$ cat src/rtl/keypad_pkg.sv
// keypad_pkg: shared constants, FSM state encoding and small helpers for the
// 5x4 matrix keypad scanner.
//   ROWS/COLS   keypad geometry
//   CODE_W      width of key_code (row*4+col, 0..19)
//   state_e     scanner FSM states
package keypad_pkg;

  localparam int ROWS   = 5;
  localparam int COLS   = 4;
  localparam int CODE_W = 5;
  localparam int ROW_W  = 3;
  localparam int COL_W  = 2;

  typedef enum logic [1:0] {
    SCAN     = 2'd0,
    DB_PRESS = 2'd1,
    HELD     = 2'd2,
    DB_REL   = 2'd3
  } state_e;

  // Lowest-index low column; only meaningful when at least one bit is low.
  function automatic logic [COL_W-1:0] lowest_low_col(input logic [COLS-1:0] col);
    if (!col[0]) begin
      return 2'd0;
    end else if (!col[1]) begin
      return 2'd1;
    end else if (!col[2]) begin
      return 2'd2;
    end else begin
      return 2'd3;
    end
  endfunction

  // Row rotation 0->1->2->3->4->0.
  function automatic logic [ROW_W-1:0] next_row(input logic [ROW_W-1:0] row);
    if (row == 3'(ROWS - 1)) begin
      return 3'd0;
    end else begin
      return row + 3'd1;
    end
  endfunction

  // One-hot active-low row drive pattern.
  function automatic logic [ROWS-1:0] row_drive_n(input logic [ROW_W-1:0] row);
    case (row)
      3'd0:    return 5'b11110;
      3'd1:    return 5'b11101;
      3'd2:    return 5'b11011;
      3'd3:    return 5'b10111;
      3'd4:    return 5'b01111;
      default: return 5'b11110;
    endcase
  endfunction

endpackage

$ cat src/rtl/scan_tick_gen.sv
// scan_tick_gen: row-dwell divider. Counts 0..SCAN_DIV-1 and wraps; tick is
// high for the one cycle in which the counter sits at SCAN_DIV-1.
//   clk    in   system clock
//   rst_n  in   asynchronous active-low reset (counter -> 0, tick -> 0)
//   tick   out  registered one-cycle dwell-end strobe
module scan_tick_gen #(
  parameter int SCAN_DIV = 100000
) (
  input  logic clk,
  input  logic rst_n,
  output logic tick
);

  localparam int CNT_W = (SCAN_DIV > 1) ? $clog2(SCAN_DIV) : 1;
  localparam logic [CNT_W-1:0] LAST = CNT_W'(SCAN_DIV - 1);

  logic [CNT_W-1:0] cnt_q, cnt_d;
  logic             tick_q, tick_d;

  // Next divider value; tick is precomputed so it lines up with cnt==LAST.
  always_comb begin
    if (cnt_q == LAST) begin
      cnt_d = '0;
    end else begin
      cnt_d = cnt_q + CNT_W'(1);
    end
    tick_d = (cnt_d == LAST);
  end

  // Divider and strobe registers.
  always_ff @(posedge clk or negedge rst_n) begin
    if (!rst_n) begin
      cnt_q  <= '0;
      tick_q <= 1'b0;
    end else begin
      cnt_q  <= cnt_d;
      tick_q <= tick_d;
    end
  end

  assign tick = tick_q;

endmodule

$ cat src/rtl/keypad_scanner.sv
// keypad_scanner: scans a 5x4 active-low matrix keypad one row per dwell,
// locks onto the first pressed key found, debounces press and release, and
// reports key events.
//   clk_100mhz   in   system clock
//   RSTN         in   asynchronous active-low reset
//   K_COL[3:0]   in   keypad columns, active-low, asynchronous to clk
//   K_ROW[4:0]   out  one-hot active-low row drive
//   key_code     out  last accepted key (row*4+col), held until next press
//   key_valid    out  one-cycle pulse on accepted press
//   key_held     out  high from key_valid until release is accepted
//   key_release  out  one-cycle pulse on accepted release
module keypad_scanner
  import keypad_pkg::*;
#(
  parameter int SCAN_DIV       = 100000,
  parameter int DEBOUNCE_SCANS = 4
) (
  input  logic              clk_100mhz,
  input  logic              RSTN,
  input  logic [COLS-1:0]   K_COL,
  output logic [ROWS-1:0]   K_ROW,
  output logic [CODE_W-1:0] key_code,
  output logic              key_valid,
  output logic              key_held,
  output logic              key_release
);

  localparam int DB_W = $clog2(DEBOUNCE_SCANS + 1);
  localparam logic [DB_W-1:0] DB_DONE = DB_W'(DEBOUNCE_SCANS);
  localparam logic [DB_W-1:0] DB_ONE  = DB_W'(1);

  logic tick_s;

  scan_tick_gen #(
    .SCAN_DIV(SCAN_DIV)
  ) u_tick (
    .clk   (clk_100mhz),
    .rst_n (RSTN),
    .tick  (tick_s)
  );

  logic [COLS-1:0]   col_s1_q, col_s1_d, col_s2_q, col_s2_d;
  state_e            state_q, state_d;
  logic [ROW_W-1:0]  row_q, row_d;
  logic [ROWS-1:0]   k_row_q, k_row_d;
  logic [CODE_W-1:0] cand_q, cand_d;
  logic [COL_W-1:0]  lock_col_q, lock_col_d;
  logic [DB_W-1:0]   db_cnt_q, db_cnt_d;
  logic [CODE_W-1:0] key_code_q, key_code_d;
  logic              key_valid_q, key_valid_d;
  logic              key_held_q, key_held_d;
  logic              key_release_q, key_release_d;

  logic              hit_s;
  logic [COL_W-1:0]  col_s;
  logic              lock_high_s;

  // Column decode from the synchronized sample.
  always_comb begin
    hit_s       = ~(&col_s2_q);
    col_s       = lowest_low_col(col_s2_q);
    lock_high_s = col_s2_q[lock_col_q];
  end

  // Next-state logic: synchronizer shift, scan/debounce FSM, event outputs.
  // Accept is checked before tick so the pulse lands one cycle after the
  // debounce count completes; ticks are never back-to-back.
  always_comb begin
    col_s1_d      = K_COL;
    col_s2_d      = col_s1_q;
    state_d       = state_q;
    row_d         = row_q;
    cand_d        = cand_q;
    lock_col_d    = lock_col_q;
    db_cnt_d      = db_cnt_q;
    key_code_d    = key_code_q;
    key_held_d    = key_held_q;
    key_valid_d   = 1'b0;
    key_release_d = 1'b0;

    case (state_q)
      SCAN: begin
        if (tick_s) begin
          if (hit_s) begin
            cand_d     = {row_q, col_s};
            lock_col_d = col_s;
            db_cnt_d   = DB_ONE;
            state_d    = DB_PRESS;
          end else begin
            row_d = next_row(row_q);
          end
        end else begin
          state_d = SCAN;
        end
      end

      DB_PRESS: begin
        if (db_cnt_q == DB_DONE) begin
          key_code_d  = cand_q;
          key_valid_d = 1'b1;
          key_held_d  = 1'b1;
          state_d     = HELD;
        end else if (tick_s) begin
          if (hit_s && (col_s == lock_col_q)) begin
            db_cnt_d = db_cnt_q + DB_ONE;
          end else begin
            db_cnt_d = '0;
            row_d    = next_row(row_q);
            state_d  = SCAN;
          end
        end else begin
          state_d = DB_PRESS;
        end
      end

      HELD: begin
        // Only the locked column matters; other keys on this row are ignored.
        if (tick_s) begin
          if (lock_high_s) begin
            db_cnt_d = DB_ONE;
            state_d  = DB_REL;
          end else begin
            state_d = HELD;
          end
        end else begin
          state_d = HELD;
        end
      end

      DB_REL: begin
        if (db_cnt_q == DB_DONE) begin
          key_release_d = 1'b1;
          key_held_d    = 1'b0;
          db_cnt_d      = '0;
          row_d         = next_row(row_q);
          state_d       = SCAN;
        end else if (tick_s) begin
          if (lock_high_s) begin
            db_cnt_d = db_cnt_q + DB_ONE;
          end else begin
            db_cnt_d = '0;
            state_d  = HELD;
          end
        end else begin
          state_d = DB_REL;
        end
      end

      default: begin
        state_d    = SCAN;
        row_d      = 3'd0;
        db_cnt_d   = '0;
        key_held_d = 1'b0;
      end
    endcase

    k_row_d = row_drive_n(row_d);
  end

  // State and output registers.
  always_ff @(posedge clk_100mhz or negedge RSTN) begin
    if (!RSTN) begin
      col_s1_q      <= 4'b1111;
      col_s2_q      <= 4'b1111;
      state_q       <= SCAN;
      row_q         <= 3'd0;
      k_row_q       <= 5'b11110;
      cand_q        <= 5'd0;
      lock_col_q    <= 2'd0;
      db_cnt_q      <= '0;
      key_code_q    <= 5'd0;
      key_valid_q   <= 1'b0;
      key_held_q    <= 1'b0;
      key_release_q <= 1'b0;
    end else begin
      col_s1_q      <= col_s1_d;
      col_s2_q      <= col_s2_d;
      state_q       <= state_d;
      row_q         <= row_d;
      k_row_q       <= k_row_d;
      cand_q        <= cand_d;
      lock_col_q    <= lock_col_d;
      db_cnt_q      <= db_cnt_d;
      key_code_q    <= key_code_d;
      key_valid_q   <= key_valid_d;
      key_held_q    <= key_held_d;
      key_release_q <= key_release_d;
    end
  end

  assign K_ROW       = k_row_q;
  assign key_code    = key_code_q;
  assign key_valid   = key_valid_q;
  assign key_held    = key_held_q;
  assign key_release = key_release_q;

endmodule

$ cat config.mk
export PLATFORM = ihp-sg13g2
export DESIGN_NAME = keypad_scanner
export DESIGN_NICKNAME = d
export VERILOG_FILES = /design/src/rtl/keypad_pkg.sv /design/src/rtl/scan_tick_gen.sv /design/src/rtl/keypad_scanner.sv
export SDC_FILE = /design/constraint.sdc
export NUM_CORES = 1
export LEC_CHECK = 0
export ABC_AREA = 1
export BUFFER_PORTS_ARGS = -buffer_cell sg13g2_buf_2
export CAP_MARGIN = 40
export CORE_MARGIN = 18
export CORE_UTILIZATION = 30
export DETAILED_ROUTE_END_ITERATION = 8
export HOLD_SLACK_MARGIN = 0.03
export PLACE_DENSITY = 0.49
export SLEW_MARGIN = 20
export SYNTH_ARGS = -nofsm -noshare
export SYNTH_HDL_FRONTEND = slang
export SYNTH_HIERARCHICAL = 1
export SYNTH_SLANG_ARGS = --single-unit
$ cat constraint.sdc
create_clock -name clk_100mhz -period 1.2 [get_ports clk_100mhz]
set_input_delay 0.12 -clock clk_100mhz [delete_from_list [all_inputs] [get_ports clk_100mhz]]
set_output_delay 0.12 -clock clk_100mhz [all_outputs]
set_load 0.01 [all_outputs]
==> implementation parameters, run 1 <==
Parameter                              Value

Clocking
  Clock latency on the worst-skew pair ... approximately 0.24 ns
  Inserted Clock Buffers ... 9
  Buffer type at the clock tree root ... sg13g2_buf_4
  Clock tree from TritonCTS ... built
  Total number of H-tree levels ... 3
  Total number of clock tree sinks ... between 50 and 60
  Maximum buffer depth of the clock tree ... 2
  Clock transition time at the flip-flop clock pins of the worst setup and hold paths ... approximately 0.050 ns

Place
  Final estimated routing congestion in global placement ... about 0.45
  DP Wirelength ... 4900 um
  Number of placed instances, taps included ... ~340
  Quantity of I/O buffers inserted on ports ... 18

Cells and area
  Area overhead of the layout relative to synthesis ... 22.3%
  Proportion of layout cells with a drive suffix above 1 ... between 30% and 40%
  Share of the core filled with cells in the final layout ... about 37%
  Number of inserted filler cells in the final layout ... roughly 960
  Antenna Cells ... 0
  Post-layout net count ... roughly 380
  Non-filler cells in the finished layout ... 379

Drt
  Total wire length after detailed routing ... between 6000 and 7000 um
  Routed length on Metal2 ... between 3000 and 4000 um
  Metal4 wire len ... around 190 um
  Starting DRC count in detailed routing ... about 110
  Remaining number of nets flagged by the antenna check after routing ... 0
  Number of optimization iterations in the first detailed-route pass ... 4
  Residual DRC count ... 0
  Metal3 WL post-DR ... between 2000 and 3000 um
  Routed WL per cell ... roughly 18 um
  Count of vias placed by the detailed router ... 1956
  Per-cell via count in the routed design ... between 5 and 6

Setup path
  Series of cell instances along the critical path ... nand2_2 > nor2_2 > nand4_1 > nand2_2 > nand2_2 > nor2_2 > nand2_2 > nor2b_2 > nand3_1 > nor2b_1 > nand3_1 > nor2_1
  Worst EP arrival ... 1.42 ns
  Critical Path Fanout Max ... 5
  Data required time at the worst endpoint ... roughly 1.3 ns
  Number of stages on the worst setup path ... 12
  Depth of the most critical reg-to-reg path ... 12
  Crit Path Category ... reg2reg
  Maximum cell stage delay along the critical path ... about 0.20 ns
  Startpoint type of the worst setup path ... flip-flop
  Top cell by count, worst path ... sg13g2_nand2_2
  Buffers plus inverters on the worst setup path ... 0
  Dominant delay contributor by cell family on the critical path ... simple AND/OR/NAND/NOR gates
  Worst setup EP type ... flip-flop
  Cell with the largest stage delay on the worst path ... sg13g2_dfrbpq_2

Die
  Die height ... roughly 160 um
  Cell row count ... 32
  Die footprint ... between 0.02 and 0.03 mm2
  Core region area ... roughly 0.015 mm2
  Die X-Extent ... 159 um
  Effective utilization at floorplan ... 30.6%
  Number of tap instances ... 0
  I/O Pins ... 19

Pwr
  Cell area power density ... 550 mW/mm2
  Max VDD drop ... 4.39 mV
  Final Power ... about 3 mW
  Leakage power total ... roughly 600 nW

STA
  Clock Skews ... just under 0.008 ns
  Unrepaired setup endpoints after global routing ... true
  Achievable clock frequency ... between 700 and 800 MHz
  Fin worst setup slack ... -0.110 ns
  Max-fanout violation count ... 0
  Shortest clock period the worst path allows after layout ... between 1 and 1.5 ns
  Portion of the clock cycle consumed by the worst path in the final layout ... 109%
  Final setup fails ... 4
  Slew Viols, Final ... 0
  Max transition margin ... 91.4%
  Fin. Hold Viols ... 0
  Worst-margin pin slew ... about 0.22 ns

Synthesis
  Avg Synthesized Cell Area ... about 16 um2
  Syn Std Cell Area ... 0.00453 mm2
  Number of synthesis warnings ... 4
  Mapped Cells ... 283
  Number of synthesized register bits ... 52
  Number of different library cells in the post-synthesis netlist ... 23
  Share of synthesized area occupied by flip-flops and latches ... 56.3%
  Synthesized Nets ... between 200 and 300

GRT
  First-pass GRT wire length ... between 10000 and 15000 um
  Antenna violations before repair ... 0
  Global route overflow ... 0
  Maximum number of pins on one net before global-route repair ... 9
  Via count of the first global-routing pass ... 1995
  GRT Resource Usage Total ... 3.84%

Hold path
  Worst Hold Class ... in2async

Job
  Max-cap violation count ... 0

Run status
  Violations in the final reports ... setup timing
  Status ... finished, violations left
## metal layers
metal   part of all wire, %  track usage, %  vias to the layer above
Metal1                    -               -                     1115
Metal3                   43            6.00                       31
Metal5                 0.10               0                        -
Metal4                  2.8           0.179                        2
Metal2                   54            9.64                      808
## power breakdown
group / total, mW / switching (mW) / internal [mW]
registers: 2.33 / 0.00323 / 2.33
clock network: 0.657 / 0.370 / 0.287
logic: 0.0572 / 0.0340 / 0.0232
total: 3.05 / 0.407 / 2.64
## per-stage QoR
step	instance area, um2	TNS (ns)	setup WS [ns]	hold slack, ns
floorplan	4530	0	0.0000979	0.171
global placement	5010	-0.126	-0.0997	0.184
detailed placement	5010	-0.247	-0.126	0.184
CTS	5300	-0.294	-0.101	0.131
global route	5540	-1.05	-0.218	0.114
finish	5540	-0.244	-0.110	0.126
## placed cells by master (no fill, tap or decap), drive strengths merged
| cell | count |
|---|---|
| nor2b | 9 |
| dlygate4sd3 | 4 |
| o21ai | 6 |
| a21oi | 12 |
| buf | 88 |
| nor3 | 11 |
| nor2 | 33 |
| nand4 | 6 |
| a21o | 1 |
| nand2b | 5 |
| nand3 | 19 |
| dfrbpq | 52 |
| xnor2 | 5 |
| nand2 | 68 |
| mux2 | 3 |
| a22oi | 1 |
| inv | 54 |
| xor2 | 2 |
## path summary, 6_finish.rpt
| path | from | end | slack [ns] |
|---|---|---|---|
| setup / recovery | u_tick/cnt_q[2] | u_tick/tick | -0.11 |
| setup reg to reg | u_tick/cnt_q[2] | u_tick/tick | -0.11 |
| hold / removal | RSTN | u_tick/cnt_q[5] | 0.13 |
| min in group clk_100mhz | col_s1_q[0] | col_s2_q[0] | 0.19 |
| max in group asynchronous | RSTN | key_held | 0.68 |
| hold reg to reg | col_s1_q[0] | col_s2_q[0] | 0.19 |
## sequential cells by signal (all words and copies together) (netlist names)
register	flops
col_s2_q	4
row_q	3
key_valid	1
key_release	1
key_code	5
key_held	1
db_cnt_q	3
u_tick/cnt_q	17
col_s1_q	4
K_ROW	5
u_tick/tick	1
state_q	2
cand_q	5
## cell families after synthesis
| logic type | after synthesis | share of synthesized area, % |
|---|---|---|
| xor gates and xnor gates | 7 | 2.24 |
| muxes | 3 | 1.20 |
| AOI/OAI and AO/OA | 20 | 4.25 |
| and+or+nand+nor | 151 | 29.7 |
| buffers and inverters | 50 | 6.33 |
| DFF | 52 | 56.3 |
## final cells by class
class                           instances  area, um2  area share (%)
Timing Repair Buffer                   83        691            12.5
Sequential cell                        52       2560            46.3
Clock buffer                            9        131            2.36
Clock inverter                          4       21.8           0.393
Multi-Input combinational cell        181       1840            33.2
Inverter                               50        292            5.28
## cell usage after synthesis
cell	instances	area, um2
sg13g2_dfrbpq_1	52	2550
sg13g2_nand2_1	51	370
sg13g2_inv_1	42	229
sg13g2_nor2_1	23	167
sg13g2_nand3_1	19	172
sg13g2_nand2_2	17	185
sg13g2_a21oi_1	11	99.8
sg13g2_nor2_2	10	109
sg13g2_inv_2	8	58.1
sg13g2_nor3_1	7	63.5
sg13g2_nand4_1	6	65.3
sg13g2_o21ai_1	6	54.4
sg13g2_nor2b_1	5	45.4
sg13g2_xnor2_1	5	72.6
sg13g2_nand2b_1	4	36.3
sg13g2_nor2b_2	4	50.8
sg13g2_nor3_2	4	65.3
sg13g2_mux2_1	3	54.4
sg13g2_xor2_1	2	29.0
sg13g2_a21o_1	1	12.7
sg13g2_a21oi_2	1	14.5
sg13g2_a22oi_1	1	10.8
sg13g2_nand2b_2	1	14.5
## timing repair
action / 4_1_cts / 5_1_grt
endpoints found under the hold margin: 4 / 0
setup endpoints to repair: 5 / 17
resized for setup: 6 / 42
pin swaps: 3 / 18
setup buffers: 7 / 18
hold buffers: 4 / 0
No activity file was read; power rests on OpenSTA's default activity.
==> run 2, diff against run 1 <==
- SETUP_SLACK_MARGIN: default -> 0.4
- SYNTH_HIERARCHICAL: 1 -> default
==> run 2 against run 1 <==
  * The run still ends with setup timing unresolved
  * Flip-flop and latch count stayed put
  * Hold slack better by 0.011 ns
  * Maximum frequency is 7.1% lower
==> implementation parameters, run 2 <==
Parameter                              Value

Synthesis
  Number of different library cells in the post-synthesis netlist ... 24 (+4.3%)
  Number of synthesized register bits ... 52 (unchanged)
  Mapped Cells ... 243 (-14%)
  Share of Yosys cell area claimed by the top area cell type ... 60.9% (+4.6 points)
  Avg Synthesized Cell Area ... 17.2 um2 (+7.7%)
  Synthesized Nets ... 249 (-14%)
  Top cells by area, synth ... sg13g2_dfrbpq_1 (61%), sg13g2_nand2_1 (5.5%), sg13g2_inv_1 (5.3%)
  Dominant cell by count in the synthesized netlist ... sg13g2_dfrbpq_1
  Share of synthesized area occupied by flip-flops and latches ... 60.9% (+4.6 points)
  Top flip-flop cell by instance count after synthesis ... sg13g2_dfrbpq_1
  Top cell types by occurrence after synthesis ... sg13g2_dfrbpq_1 (52), sg13g2_inv_1 (41), sg13g2_nand2_1 (32)
  Syn Std Cell Area ... 0.00419 mm2 (-7.5%)
  Cell taking the most area after synthesis ... sg13g2_dfrbpq_1
  Number of synthesis warnings ... 1 (-3)

Setup path
  Top cell by count, worst path ... sg13g2_buf_1
  Critical Path Fanout Max ... 4 (-1)
  Startpoint type of the worst setup path ... flip-flop
  Cell with the largest stage delay on the worst path ... sg13g2_dfrbpq_2
  Series of cell instances along the critical path ... nand2_2 > nor2_2 > buf_1 > buf_8 > buf_1 > buf_1 > buf_1 > buf_1 > buf_1 > buf_1 > buf_1 > buf_1 > buf_1 > buf_1 > buf_1 > buf_1 > nor2_1
  Origin of the worst setup path ... u_tick.cnt_q[1]
  Flop-to-flop setup slack ... -0.21 ns (-0.10 ns)
  Worst setup EP type ... flip-flop
  Crit Path Category ... reg2reg
  Depth of the most critical reg-to-reg path ... 17 (+5)
  Reg-to-reg startpoint ... u_tick.cnt_q[1]
  Data required time at the worst endpoint ... 1.32 ns (about the same)
  Maximum cell stage delay along the critical path ... 0.20 ns (about the same)
  Worst EP arrival ... 1.53 ns (+0.11 ns)

Clocking
  Clock tree from TritonCTS ... built
  Clock latency on the worst-skew pair ... 0.23 ns (about the same)
  Total number of H-tree levels ... 3 (unchanged)
  Total number of clock tree sinks ... 52 (unchanged)
  Buffer type at the clock tree root ... sg13g2_buf_4
  Maximum buffer depth of the clock tree ... 2 (unchanged)
  Clock transition time at the flip-flop clock pins of the worst setup and hold paths ... 0.05 ns (about the same)
  Inserted Clock Buffers ... 9 (unchanged)

STA
  Worst-margin pin slew ... 0.256 ns (+0.0398 ns)
  Fin worst setup slack ... -0.211 ns (-0.101 ns)
  Achievable clock frequency ... 709 MHz (-7.1%)
  Final setup fails ... 16 (+12)
  Slew Viols, Final ... 0 (unchanged)
  Clock Skews ... 0.00424 ns (-0.00367 ns)
  Fin. Hold Viols ... 0 (unchanged)
  Max transition margin ... 89.8% (-1.6 points)
  Portion of the clock cycle consumed by the worst path in the final layout ... 118% (+8.4 points)
  Shortest clock period the worst path allows after layout ... 1.41 ns (+0.101 ns)
  Setup TNS Final ... -1.61 ns (-1.36 ns)
  Max-fanout violation count ... 0 (unchanged)
  Hold slack final ... 0.137 ns (+0.0111 ns)
  Unrepaired setup endpoints after global routing ... true

GRT
  Antenna violations before repair ... 0 (unchanged)
  Maximum number of pins on one net before global-route repair ... 9 (unchanged)
  GRT Resource Usage Total ... 4.45% (+0.61 points)
  Global route overflow ... 0 (unchanged)
  Via count of the first global-routing pass ... 2127 (+6.6%)
  First-pass GRT wire length ... 12200 um (+9.2%)

Drt
  Remaining number of nets flagged by the antenna check after routing ... 0 (unchanged)
  Total wire length after detailed routing ... 7280 um (+8.1%)
  Residual DRC count ... 0 (unchanged)
  Number of optimization iterations in the first detailed-route pass ... 4 (unchanged)
  Starting DRC count in detailed routing ... 102 (-9.7%)
  Count of vias placed by the detailed router ... 2032 (+3.9%)
  Routed WL per cell ... 18.0 um (+1.4%)
  Per-cell via count in the routed design ... 5.03 (-2.5%)

Place
  Post-place setup slack ... -0.156 ns (-0.0303 ns)
  Number of placed instances, taps included ... 328 (-4.4%)
  Quantity of I/O buffers inserted on ports ... 18 (unchanged)
  DP Wirelength ... 4960 um (+1.2%)
  Final estimated routing congestion in global placement ... 0.452 (-0.18%)

Die
  Die height ... 154 um (-3.0%)
  I/O Pins ... 19 (unchanged)
  Die footprint ... 0.0238 mm2 (-5.9%)
  Cell row count ... 31 (-3.1%)
  Number of tap instances ... 0 (unchanged)
  Core region area ... 0.0138 mm2 (-6.9%)
  Effective utilization at floorplan ... 30.4% (-0.20 points)
  Die X-Extent ... 154 um (-3.0%)

Cells and area
  Antenna Cells ... 0 (unchanged)
  Post-layout net count ... 405 (+5.7%)
  Proportion of layout cells with a drive suffix above 1 ... 28.5% (-5.6 points)
  Leading cell types in the layout, fill and taps excluded ... sg13g2_buf_1 (107), sg13g2_dfrbpq_1 (44), sg13g2_inv_1 (36)
  Most common cell after layout, fill and taps aside ... sg13g2_buf_1
  Non-filler cells in the finished layout ... 404 (+6.6%)
  Flip-flop count of the largest register, all copies and words added ... 17 (unchanged)
  Register with the most flip-flops ... u_tick.cnt_q
  Area overhead of the layout relative to synthesis ... 39.2%

Run status
  Violations in the final reports ... setup timing
  Status ... finished, violations left

Hold path
  Worst Hold Class ... in2async

Pwr
  Leakage power total ... 520 nW (-13%)
  Cell area power density ... 532 mW/mm2 (-3.3%)
  Max VDD drop ... 4.81 mV (+9.8%)

Job
  Max-cap violation count ... 0 (unchanged)
[run 2: logic make-up (layout without fill, tap and decap cells)]
| logic type | count (synthesis) | count (layout) | synth area share, % |
|---|---|---|---|
| AO/OA/AOI/OAI | 28 | 28 | 6.37 |
| XOR/XNOR | 12 | 12 | 4.16 |
| buffers and inverters | 41 | 202 | 5.33 |
| flip-flops | 52 | 52 | 60.9 |
| multiplexers | 4 | 4 | 1.73 |
| AND/OR/NAND/NOR | 106 | 106 | 21.5 |
[run 2: stage by stage]
step | utilization, % | power, mW | cell area [um2]
after floorplan | - | 2.38 | 4270
after global placement | 35.9 | 2.42 | 4950
after detailed placement | 35.9 | 2.42 | 4950
after CTS | 41.3 | 3.13 | 5680
after global routing | 42.3 | 3.21 | 5830
final | 42.3 | 3.10 | 5830
[run 2: metal layers]
| metal | part of all wire [%] | GRT usage (%) | wire length [um] | vias to the layer above |
|---|---|---|---|---|
| Metal5 | 0 | 0 | 0 | - |
| Metal4 | 2.3 | 0 | 167 | 0 |
| Metal3 | 43 | 7.10 | 3090 | 30 |
| Metal2 | 55 | 11.2 | 4010 | 859 |
| Metal1 | - | - | - | 1143 |
[run 2: final cells by class]
type / instances / area, um2
inverter: 41 / 240
timing repair buffer: 145 / 1240
clock inverter: 4 / 21.8
clock buffer: 12 / 152
multi-input combinational: 150 / 1610
fill: 881 / 7950
sequential: 52 / 2560
[run 2: worst paths after layout]
path,end
hold reg to reg,col_s2_q[2]
min in group clk_100mhz,col_s2_q[2]
max in group asynchronous,col_s1_q[0]
hold / removal,row_q[1]
setup / recovery,u_tick.cnt_q[3]
setup reg to reg,u_tick.cnt_q[3]
[run 2: critical path: cells and delay by family, from the launching register on]
kind          cells  cell delay (ns)
flops             1             0.20
buf+inv          14             0.93
simple gates      3             0.17
[run 2: power by group]
part           internal [mW]  switching, mW  total (mW)
Clock                  0.315          0.382       0.697
Combinational         0.0323         0.0392      0.0715
Sequential              2.33        0.00347        2.33
[run 2: what timing repair did]
item / in CTS / in global routing
endpoints found under the setup margin: 38 / 40
hold buffers: 4 / 0
resized for setup: 39 / 14
setup buffers: 46 / 10
pin swaps: 27 / 17
endpoints found under the hold margin: 4 / 0
==> run 3, diff against run 2 <==
- CORE_ASPECT_RATIO: default -> 0.75
==> run 3 against run 2 <==
  * The run still ends with setup timing unresolved
  * Non-clock buffer count increased by 12
  * Register-to-register slack better by 0.03 ns
  * Core utilization increased by 1.9 points
  * Via count increased by 1.9%
  * Cell area rose by 1.3%
  * Flip-flop and latch count did not move
  * Total power about the same
  * Wire length increased by 1.3%
  * Sequential power about the same
  * Setup slack better by 0.033 ns
  * Highest routed layer unchanged
==> implementation parameters, run 3 (synthesis results as in run 2) <==
Parameter                              Value

STA
  Max-fanout violation count ... 0 (unchanged)
  Achievable clock frequency ... 726 MHz (+2.4%)
  Fin. Hold Viols ... 0 (unchanged)
  Final setup fails ... 20 (+4)
  Setup TNS Final ... -1.65 ns (-0.0407 ns)
  Unrepaired setup endpoints after global routing ... true
  Fin worst setup slack ... -0.178 ns (+0.0332 ns)
  Shortest clock period the worst path allows after layout ... 1.38 ns (-0.0332 ns)
  Max transition margin ... 93.6% (+3.9 points)
  Clock Skews ... 0.00556 ns (+0.00131 ns)
  Worst-margin pin slew ... 0.159 ns (-0.0970 ns)
  Slew Viols, Final ... 0 (unchanged)
  Portion of the clock cycle consumed by the worst path in the final layout ... 115% (-2.8 points)

Pwr
  Leakage power total ... 498 nW (-4.3%)
  Cell area power density ... 525 mW/mm2 (-1.3%)
  Max VDD drop ... 8.03 mV (+67%)

Setup path
  Dominant delay contributor by cell family on the critical path ... buffers and inverters
  Buffers plus inverters on the worst setup path ... 14 (unchanged)
  Cell with the largest stage delay on the worst path ... sg13g2_dfrbpq_2
  Critical Path Fanout Max ... 3 (-1)
  Maximum cell stage delay along the critical path ... 0.20 ns (about the same)
  Worst setup EP type ... flip-flop
  Worst EP arrival ... 1.50 ns (-0.03 ns)
  Crit Path Category ... reg2reg
  Series of cell instances along the critical path ... nand2_2 > nor2_2 > buf_1 > buf_1 > buf_2 > buf_2 > buf_1 > buf_1 > buf_2 > buf_2 > buf_2 > buf_2 > buf_1 > buf_1 > buf_1 > buf_1 > nor2_1
  Startpoint type of the worst setup path ... flip-flop
  Data required time at the worst endpoint ... 1.32 ns (about the same)
  Top cell by count, worst path ... sg13g2_buf_1

GRT
  GRT Resource Usage Total ... 4.23% (-0.22 points)
  Via count of the first global-routing pass ... 2092 (-1.6%)
  Antenna violations before repair ... 0 (unchanged)
  Global route overflow ... 0 (unchanged)
  First-pass GRT wire length ... 11600 um (-4.5%)
  Maximum number of pins on one net before global-route repair ... 9 (unchanged)

Clocking
  Buffer type at the clock tree root ... sg13g2_buf_4
  Inserted Clock Buffers ... 9 (unchanged)
  Clock latency on the worst-skew pair ... 0.23 ns (about the same)
  Clock tree from TritonCTS ... built
  Total number of clock tree sinks ... 52 (unchanged)
  Total number of H-tree levels ... 3 (unchanged)
  Clock transition time at the flip-flop clock pins of the worst setup and hold paths ... 0.05 ns (about the same)
  Maximum buffer depth of the clock tree ... 2 (unchanged)

Cells and area
  Share of the core filled with cells in the final layout ... 44.2% (+1.9 points)
  Post-layout net count ... 417 (+3.0%)
  Leading cell types in the layout, fill and taps excluded ... sg13g2_buf_1 (103), sg13g2_buf_2 (47), sg13g2_dfrbpq_1 (45)
  Antenna Cells ... 0 (unchanged)
  Flip-flop count of the largest register, all copies and words added ... 17 (unchanged)
  Area overhead of the layout relative to synthesis ... 41.0%
  Register with the most flip-flops ... u_tick.cnt_q
  Most common cell after layout, fill and taps aside ... sg13g2_buf_1
  Proportion of layout cells with a drive suffix above 1 ... 30.1% (+1.7 points)

Drt
  Per-cell via count in the routed design ... 4.99 (-0.78%)
  Count of vias placed by the detailed router ... 2071 (+1.9%)
  Routed WL per cell ... 17.8 um (-1.4%)
  Remaining number of nets flagged by the antenna check after routing ... 0 (unchanged)
  Number of optimization iterations in the first detailed-route pass ... 4 (unchanged)
  Starting DRC count in detailed routing ... 95 (-6.9%)
  Total wire length after detailed routing ... 7370 um (+1.3%)
  Residual DRC count ... 0 (unchanged)

Die
  Die footprint ... 0.0238 mm2 (+0.37%)
  I/O Pins ... 19 (unchanged)
  Cell row count ... 26 (-16%)
  Core region area ... 0.0134 mm2 (-3.1%)
  Die X-Extent ... 172 um (+12%)
  Number of tap instances ... 0 (unchanged)
  Effective utilization at floorplan ... 31.4% (+0.98 points)
  Die height ... 138 um (-10%)

Job
  Max-cap violation count ... 0 (unchanged)

Place
  DP Wirelength ... 4750 um (-4.2%)
  Quantity of I/O buffers inserted on ports ... 18 (unchanged)
  Final estimated routing congestion in global placement ... 0.464 (+2.7%)

Run status
  Violations in the final reports ... setup timing
  Status ... finished, violations left

Hold path
  Worst Hold Class ... in2async
==> run 3: worst reg2reg max path, delay by kind of cell, from the launching register on <==
kind / cells / stage delay (ns)
buffers and inverters: 14 / 0.91
DFF: 1 / 0.20
and+or+nand+nor: 3 / 0.17
==> run 3: stage by stage <==
step	area, um2	total power, mW	cells	worst slack (ns)	hold slack [ns]
3_5_place_dp	4970	2.42	332	-0.143	0.185
2_1_floorplan	4270	2.38	243	-0.129	0.171
5_1_grt	5900	3.19	415	-0.318	0.0958
4_1_cts	5660	3.12	400	-0.122	0.107
3_3_place_gp	4970	2.42	332	-0.135	0.185
6_report	5900	3.10	415	-0.178	0.102
==> run 3: cell type report <==
type                    count  area (um2)
clock buffers              11         145
clock inverters             4        21.8
inverters                  41         240
multi-input cells         150        1600
repair buffers            157        1330
fillers                   799        7450
flip-flops and latches     52        2560
==> run 3: path summary, 6_finish.rpt <==
path,startpoint,to,slack (ns),cells past startpoint
setup / recovery,u_tick.cnt_q[2],u_tick.cnt_q[3],-0.18,17
hold / removal,RSTN,u_tick.cnt_q[6],0.10,1
setup reg to reg,u_tick.cnt_q[2],u_tick.cnt_q[3],-0.18,17
hold reg to reg,col_s1_q[0],col_s2_q[0],0.20,0
max in group asynchronous,RSTN,row_q[0],0.71,3
min in group clk_100mhz,col_s1_q[0],col_s2_q[0],0.20,0
==> run 3: what timing repair did <==
action	4_1_cts	5_1_grt
setup endpoints to repair	38	39
resized for setup	26	35
hold buffers	4	0
setup buffers	49	15
cloned	0	0
pin swaps	16	17
endpoints found under the hold margin	4	0
==> run 3: per-layer routing <==
layer / vias to the layer above / routed length [um] / track usage, % / share of wire, %
Metal4: 0 / 206 / 0.260 / 2.8
Metal5: - / 0 / 0 / 0
Metal3: 29 / 3320 / 7.16 / 45
Metal2: 880 / 3850 / 9.77 / 52
Metal1: 1162 / - / - / -
==> run 3: power by group <==
group          internal [mW]  switching (mW)  total, mW
registers               2.33         0.00394       2.33
clock network          0.305           0.378      0.684
logic                 0.0396          0.0428     0.0824
